`src/rtl/can_tx_arbiter.sv`:
```
// CAN transmit arbiter: scans NUM_MB mailboxes, picks the lowest standard ID and
// writes that frame into the TX FIFO, acking the winning mailbox for one cycle.
module can_tx_arbiter #(
  parameter int unsigned NUM_MB = 4,
  parameter int unsigned IDX_W  = $clog2(NUM_MB)
) (
  input  logic                  i_sys_clk,
  input  logic                  i_reset_n,
  input  logic                  i_enable,
  input  logic [NUM_MB-1:0]     i_mb_req,
  input  logic [NUM_MB*128-1:0] i_mb_data,
  output logic [NUM_MB-1:0]     o_mb_ack,
  input  logic                  i_fifo_full,
  input  logic                  i_fifo_overflow,
  output logic                  o_fifo_w_en,
  output logic [127:0]          o_fifo_w_data,
  output logic                  o_busy,
  output logic [IDX_W-1:0]      o_grant_idx,
  output logic [15:0]           o_frame_cnt,
  input  logic                  i_clr_err,
  output logic                  o_err_overflow
);

  localparam logic [1:0] StIdle = 2'd0;
  localparam logic [1:0] StScan = 2'd1;
  localparam logic [1:0] StPush = 2'd2;

  logic [1:0]       state_q, state_d;
  logic [IDX_W-1:0] scan_idx_q, scan_idx_d;
  logic [IDX_W-1:0] best_idx_q, best_idx_d;
  logic [10:0]      best_id_q, best_id_d;
  logic             best_vld_q, best_vld_d;
  logic [IDX_W-1:0] grant_idx_q, grant_idx_d;
  logic [15:0]      frame_cnt_q, frame_cnt_d;
  logic             err_q, err_d;

  logic [127:0] frame [NUM_MB];
  logic [10:0]  scan_id;
  logic         take;
  logic         last_scan;

  for (genvar k = 0; k < NUM_MB; k++) begin : g_frame
    assign frame[k] = i_mb_data[k*128 +: 128];
  end

  assign scan_id   = frame[scan_idx_q][127:117];
  assign last_scan = (scan_idx_q == IDX_W'(NUM_MB - 1));

  always_comb begin
    state_d     = state_q;
    scan_idx_d  = scan_idx_q;
    best_idx_d  = best_idx_q;
    best_id_d   = best_id_q;
    best_vld_d  = best_vld_q;
    grant_idx_d = grant_idx_q;
    frame_cnt_d = frame_cnt_q;
    o_fifo_w_en = 1'b0;
    o_mb_ack    = '0;
    take        = 1'b0;

    case (state_q)
      StIdle: begin
        if (i_enable && (|i_mb_req) && !i_fifo_full) begin
          state_d    = StScan;
          scan_idx_d = '0;
          best_vld_d = 1'b0;
        end
      end
      StScan: begin
        // Strict compare keeps the lower index on equal IDs.
        take = i_mb_req[scan_idx_q] && (!best_vld_q || (scan_id < best_id_q));
        if (take) begin
          best_idx_d = scan_idx_q;
          best_id_d  = scan_id;
          best_vld_d = 1'b1;
        end
        if (last_scan) begin
          state_d = (take || best_vld_q) ? StPush : StIdle;
        end else begin
          scan_idx_d = scan_idx_q + IDX_W'(1);
        end
      end
      StPush: begin
        // Withdrawal beats the full stall.
        if (!i_mb_req[best_idx_q]) begin
          state_d = StIdle;
        end else if (!i_fifo_full) begin
          o_fifo_w_en          = 1'b1;
          o_mb_ack[best_idx_q] = 1'b1;
          grant_idx_d          = best_idx_q;
          frame_cnt_d          = frame_cnt_q + 16'd1;
          state_d              = StIdle;
        end
      end
      default: state_d = StIdle;
    endcase
  end

  always_comb begin
    err_d = err_q;
    if (i_fifo_overflow) begin
      err_d = 1'b1;
    end else if (i_clr_err) begin
      err_d = 1'b0;
    end
  end

  always_ff @(posedge i_sys_clk or negedge i_reset_n) begin
    if (!i_reset_n) begin
      state_q     <= StIdle;
      scan_idx_q  <= '0;
      best_idx_q  <= '0;
      best_id_q   <= '0;
      best_vld_q  <= 1'b0;
      grant_idx_q <= '0;
      frame_cnt_q <= '0;
      err_q       <= 1'b0;
    end else begin
      state_q     <= state_d;
      scan_idx_q  <= scan_idx_d;
      best_idx_q  <= best_idx_d;
      best_id_q   <= best_id_d;
      best_vld_q  <= best_vld_d;
      grant_idx_q <= grant_idx_d;
      frame_cnt_q <= frame_cnt_d;
      err_q       <= err_d;
    end
  end

  assign o_fifo_w_data  = frame[best_idx_q];
  assign o_busy         = (state_q != StIdle);
  assign o_grant_idx    = grant_idx_q;
  assign o_frame_cnt    = frame_cnt_q;
  assign o_err_overflow = err_q;

endmodule
```
`config.mk`:
```
export PLATFORM = asap7
export DESIGN_NAME = can_tx_arbiter
export DESIGN_NICKNAME = d
export VERILOG_FILES = /design/src/rtl/can_tx_arbiter.sv
export SDC_FILE = /design/constraint.sdc
export NUM_CORES = 1
export LEC_CHECK = 0
export BUFFER_PORTS_ARGS = -buffer_cell BUFx2_ASAP7_75t_R
export CORE_ASPECT_RATIO = 1.4
export CORE_MARGIN = 3
export CORE_UTILIZATION = 40
export CORNER = BC
export CTS_CLUSTER_SIZE = 12
export DETAILED_ROUTE_END_ITERATION = 8
export PLACE_DENSITY = 0.89
export SLEW_MARGIN = 20
export SYNTH_ARGS = -nofsm -noshare
export SYNTH_HDL_FRONTEND = slang
export SYNTH_SLANG_ARGS = --single-unit
```
`constraint.sdc`:
```
# times in ps, capacitances in fF
create_clock -name i_sys_clk -period 753 [get_ports i_sys_clk]
set_input_delay 75.3 -clock i_sys_clk [delete_from_list [all_inputs] [get_ports i_sys_clk]]
set_output_delay 75.3 -clock i_sys_clk [all_outputs]
set_load 1 [all_outputs]
```
==> results.md, run 1 <==
* CTS tree: built
* Avg Cell Area, Syn at 0.0985 µm²
* Net count, final at 2,319
* CP Depth at 6
* Synth Instances at 1,175
* Inserted Diodes at 0
* Yosys cell types at 33
* Final Power at 1.95 mW
* Clk buf depth at 2
* Starting density of the core at 0.410
* Worst-Skew Late Latency at 43 ps
* CP Cell Sequence: INVx3 > BUFx6f > AO21x1 > OR2x2 > OA21x2 > BUFx2
* Ratio of cells with drive above 1 in the final layout at 0.697
* Status: finished, final reports clean
* GR Util M3 at 0.224
* Cell taking the most area after synthesis: AO21x1
* DR vias/cell at 7.22
* Clk root buf: BUFx4
* Post-Syn Area at 116 µm²
* Pin count of the biggest net entering global routing at 157
* Layer with the highest usage: M2
* Terminus of the critical flop-to-flop path: best_idx_q[0]
* Grt total ovfl at 0
* Crit. End Element: output port
* Buffers on Ports at 674
* Launch point of the worst path: best_idx_q[0]
* Setup tns final at 0 ps
* Routed Antenna Nets at 0
* GR Util All Layers at 0.140
* Drt initial violations at 494
* Vias in the first global route at 12,500
* Power density cells at 11,800 mW/mm²
* Residual DRC at 0
* Final wirelength at 6640 µm
* Worst setup path endpoint: o_fifo_w_data[73]
* Largest cells by area after synthesis: AO21x1, AND2x2, DFFASRHQNx1, OA21x2, OR2x2
* Final period util at 0.657
* First-pass GRT wire length at 8740 µm
* Number of fillers in the final layout at 1,479
* Minimum clock period at 495 ps
* GRT M2 Usage at 0.229
* Max incr delay on CP at 116 ps
* RePlAce Congestion at 0.657
* Core box area at 282 µm²
* Static leakage at 107 nW
* Setup slack, reg-to-reg at 330 ps
* Clock slew at the register clock pins of the worst setup and hold paths at 19 ps
* Synth top area share at 0.193
* Hold Buf Count CTS at 0
* # rows at 73
* Average wire per standard cell at 3.42 µm
* Slew @ Worst Pin at 276 ps
* R2R cell count at 9
* Register area share after synthesis at 0.121
* Post-cts resize count at 0
* Die Area at 532 µm²
* Max_slew headroom at 0.136
* Crit-path max FO at 108
* CP top delay family: buffers and inverters
* Yosys reg bits at 37
* Worst Path Buf+Inv at 3
* Final setup fails at 0
* Max Slew Vio Count at 0
* Die width at 20.4 µm
* Max-capacitance violation count at 0
* Setup bufs post-CTS at 0
* CTS buffer count at 5
* RR Startpoint: scan_idx_q[0]
* H-Tree Depth at 2
* CTS sink cnt at 37
* VDD IR-drop max at 3.26 mV
* Final-report hold violation count at 0
* Crit path max-delay cell type: DFFASRHQNx1
* Max Clock Freq at 2020 MHz
* GR Layer Usage M4 at 0.143
* Yosys synthesis warning count at 1
* Worst EP arrival at 419 ps
* Fin Clk Skew at 2.80 ps
* Pre-antenna DRT Iters at 4
* Routed via count at 14,000
* Required time of the critical path at 678 ps
* RSZ-0062 raised after global routing: false
* CP Launch Type: flip-flop
* WS Path Type: flip-flop to output port
* Worst hold path class: input port to flip-flop
* Ports at 675
* Hpwl dp at 5780 µm
* Die Y at 26.1 µm
* Area growth syn-to-layout at 42.6%
[layout by cell type, fill, tap and decap left out, drive strengths merged]
master       n
OA22         1
INV         69
NOR3         2
OR3          8
OAI21        2
XNOR2       16
OAI22        2
NOR2        38
AOI21        4
OR4          6
AND2       246
BUF        687
TIEHI       37
AO21       255
DFFASRHQN   37
AND5         1
OA21       127
AO221       13
OR5          3
OA31         1
AND4         2
OR2        120
AND3        15
OA211       47
MAJ          1
AOI211       2
NAND2       51
OA33         3
AO22         2
[cell type report]
class	count	area [µm²]	area share
inverter	66	2.95	0.0178
timing repair buffer	682	50.3	0.305
sequential	37	14.0	0.0850
clock buffer	5	0.510	0.00309
clock inverter	3	0.262	0.00159
tap	146	4.26	0.0258
multi-input combinational	968	91.2	0.552
tie	37	1.62	0.00980
[where the power goes]
group	internal [mW]	switching, mW	total, mW
Sequential	0.109	0.0573	0.166
Combinational	0.987	0.750	1.74
Clock	0.0186	0.0296	0.0482
Total	1.11	0.837	1.95
[through the flow]
stage	util	worst slack, ps	hold slack, ps	area, µm²	std cells
2_1_floorplan	-	430	42.3	117	1211
3_3_place_gp	0.581	329	42.1	164	1935
3_5_place_dp	0.581	323	42.6	164	1935
4_1_cts	0.584	271	40.3	165	1943
5_1_grt	0.585	250	40.1	165	1944
6_report	0.585	258	41.1	165	1944
[cell usage after synthesis]
master,number
XNOR2x1,1
NAND2x1,51
AO21x1,255
MAJx2,1
BUFx4f,1
AND5x1,1
OA33x2,3
OA22x2,1
AOI21x1,4
AND2x2,246
AO221x1,13
NOR3x1,2
BUFx2,99
OR3x1,8
TIEHIx1,1
BUFx3,3
OA21x2,127
OAI21x1,2
NOR2x1,38
DFFASRHQNx1,37
AND4x1,2
AND3x1,15
OA211x2,47
OAI22x1,2
OR5x1,3
INVx1,65
INVx2,1
OR2x2,120
OR4x1,6
OA31x2,1
AOI211x1,2
XNOR2x2,15
AO22x1,2
[worst reg2reg max path, delay by kind of cell, from the launching register on]
family / cells / stage delay, ps
buf+inv: 1 / 50
compound gates: 5 / 164
simple gates: 3 / 78
flops: 1 / 124
[how the worst min path moves through the flow]
stage,end,cells past startpoint,from
after floorplan,o_frame_cnt[15],2,o_frame_cnt[15]
after global placement,o_frame_cnt[15],2,o_frame_cnt[15]
after detailed placement,o_frame_cnt[15],2,o_frame_cnt[15]
after CTS,o_err_overflow,2,i_fifo_overflow
after global routing,o_err_overflow,2,i_fifo_overflow
final,o_err_overflow,2,i_fifo_overflow
[metal layers]
layer	wire (µm)	vias up
M7	0	-
M6	11	4
M4	1580	425
M5	919	4
M3	2430	1441
M1	-	5162
M2	1700	6992
[flip-flops by register name, summed over array words and instances, names as in the netlist]
| name | flops |
|---|---|
| best_id_q | 11 |
| best_idx_q | 2 |
| best_vld_q | 1 |
| o_err_overflow | 1 |
| o_frame_cnt | 16 |
| o_grant_idx | 2 |
| scan_idx_q | 2 |
| state_q | 2 |
[cell families (layout without fill, tap and decap cells)]
family	after synthesis	count (layout)	synth area share
DFF	37	37	0.121
xor gates and xnor gates	16	16	0.0223
other	1	37	0.000378
and+or+nand+nor	492	492	0.375
adders and majority gates	1	1	0.00113
buffers and inverters	169	756	0.0907
AOI/OAI and AO/OA	459	459	0.389
Power figures use the tool's default switching activity.
==> run 2, diff against run 1 <==
--- a/config.mk
+++ b/config.mk
@@ -12,7 +12,7 @@
 export CORNER = BC
 export CTS_CLUSTER_SIZE = 12
 export DETAILED_ROUTE_END_ITERATION = 8
-export PLACE_DENSITY = 0.89
+export PLACE_DENSITY = 0.92
 export SLEW_MARGIN = 20
 export SYNTH_ARGS = -nofsm -noshare
 export SYNTH_HDL_FRONTEND = slang
==> constraint.sdc (replaced) <==
# times in ps, capacitances in fF
create_clock -name i_sys_clk -period 430 [get_ports i_sys_clk]
set_input_delay 43 -clock i_sys_clk [delete_from_list [all_inputs] [get_ports i_sys_clk]]
set_output_delay 43 -clock i_sys_clk [all_outputs]
set_load 1 [all_outputs]
==> run 2 against run 1 <==
Clock power grew 74%. Die area is the same. Register-to-register slack got worse by 260 ps. Combinational power grew 78%. Routed wire length is 0.23% higher. Non-clock buffer count rose by 8. Cell count up 0.36%. Via count is 0.37% higher. Sequential cell count stayed put. Worst setup slack lost 240 ps. Critical path type unchanged.
==> results.md, run 2 (synthesis gave the netlist of run 1 again) <==
* Net count, final at 2,327
* Buffers on Ports at 674
* Commonest non-fill, non-tap cell in the layout: BUFx2
* Die width at 20.4 µm
* Pre-antenna DRT Iters at 4
* Ratio of cells with drive above 1 in the final layout at 0.698
* Clock slew at the register clock pins of the worst setup and hold paths at 18 ps
* Worst hold path class: input port to flip-flop
* Clk root buf: BUFx4
* Grt total ovfl at 0
* Static leakage at 108 nW
* RR Startpoint: best_idx_q[1]
* Max_slew headroom at 0.202
* # rows at 73
* Final setup fails at 0
* WS Path Type: flip-flop to output port
* Minimum clock period at 409 ps
* Core box area at 282 µm²
* Ports at 675
* Worst EP arrival at 366 ps
* Post-cts resize count at 0
* GR Util M3 at 0.217
* Average wire per standard cell at 3.41 µm
* Routed via count at 14,100
* RePlAce Congestion at 0.679
* Hold Buf Count CTS at 0
* Max-capacitance violation count at 0
* Drt initial violations at 443
* Setup slack, reg-to-reg at 70 ps
* First-pass GRT wire length at 8820 µm
* CTS buffer count at 5
* Pre-CTS setup slack at 75.5 ps
* Hpwl dp at 5850 µm
* Max Clock Freq at 2450 MHz
* Post-layout util at 0.588
* H-Tree Depth at 2
* CTS tree: built
* Die Area at 532 µm²
* Final wirelength at 6660 µm
* Final period util at 0.951
* Max FFs per register at 16
* Commonest non-fill, non-tap cells in the layout: BUFx2, AO21x1, AND2x2
* Final-report hold violation count at 0
* Inserted Diodes at 0
* Pin count of the biggest net entering global routing at 178
* Status: finished, final reports clean
* Launch point of the worst path: best_idx_q[0]
* Layer with the highest usage: M2
* CP Launch Type: flip-flop
* GRT M2 Usage at 0.224
* Worst setup slack after layout at 21.2 ps
* Crit. End Element: output port
* Setup tns final at 0 ps
* Slew @ Worst Pin at 255 ps
* Fin Clk Skew at 3.39 ps
* GR Layer Usage M4 at 0.161
* Crit-path max FO at 106
* VDD IR-drop max at 9.97 mV
* Final Power at 3.45 mW
* Routed Antenna Nets at 0
* Required time of the critical path at 387 ps
* GR Util All Layers at 0.140
* Max Slew Vio Count at 0
* Residual DRC at 0
* R2R cell count at 7
* Power density cells at 20,800 mW/mm²
* Setup bufs post-CTS at 0
* Area growth syn-to-layout at 43.4%
* Starting density of the core at 0.410
* Vias in the first global route at 12,800
* CTS sink cnt at 37
* DR vias/cell at 7.22
* RSZ-0062 raised after global routing: false
* Clk buf depth at 2
* Die Y at 26.1 µm
* Terminus of the critical flop-to-flop path: o_frame_cnt[15]
* Worst-Skew Late Latency at 42 ps
* Number of fillers in the final layout at 1,509
* Worst setup path endpoint: o_fifo_w_data[116]
run 2: cell count changes in the layout (fill, tap and decap cells not counted):
| cell | before | now |
|---|---|---|
| INVx3 | 3 | 2 |
| INVx5 | 1 | 0 |
| BUFx3 | 3 | 8 |
| BUFx8 | 0 | 1 |
| BUFx6f | 4 | 7 |
run 2: layer usage:
layer	routed length, µm	vias up
M3	2310	1536
M4	1740	450
M7	9	-
M5	927	16
M1	-	5177
M2	1650	6893
M6	21	8
run 2: worst min path at each step:
| stage | startpoint | end | cells past startpoint |
|---|---|---|---|
| after floorplan | i_reset_n | best_id_q[0] | 0 |
| after global placement | o_frame_cnt[15] | o_frame_cnt[15] | 2 |
| after detailed placement | o_frame_cnt[15] | o_frame_cnt[15] | 2 |
| after CTS | i_fifo_overflow | o_err_overflow | 2 |
| after global routing | i_fifo_overflow | o_err_overflow | 2 |
| final | i_fifo_overflow | o_err_overflow | 2 |
run 2: power by group:
part / leakage, nW / total, mW / internal (mW) / switching (mW)
combinational: 103 / 3.10 / 1.73 / 1.37
clock: 0.598 / 0.0841 / 0.0398 / 0.0443
sequential: 4.37 / 0.265 / 0.191 / 0.0743
total: 108 / 3.45 / 1.97 / 1.49
run 2: area by class of cell:
cell class | count | area, µm² | share of cell area
multi-input combinational | 968 | 91.2 | 0.549
timing repair buffer | 690 | 51.2 | 0.308
sequential | 37 | 14.0 | 0.0845
tap | 146 | 4.26 | 0.0256
inverter | 66 | 2.95 | 0.0177
tie | 37 | 1.62 | 0.00975
clock buffer | 6 | 0.685 | 0.00413
clock inverter | 1 | 0.0875 | 0.000527
run 2: critical path, stage by stage, from the launching register on:
cell	delay, ps
DFFASRHQNx1	82
BUFx6f	35
BUFx16f	34
AND2x2	41
AO21x1	16
OR2x2	16
OA21x2	14
BUFx2	18
run 2: through the flow:
step / instances / hold WS (ps) / cell area [µm²]
after global placement: 1943 / 42.7 / 165
after CTS: 1950 / 10.9 / 166
final: 1951 / 10.7 / 166
after global routing: 1951 / 10.5 / 166
after detailed placement: 1943 / 42.9 / 165
after floorplan: 1211 / 26.1 / 117
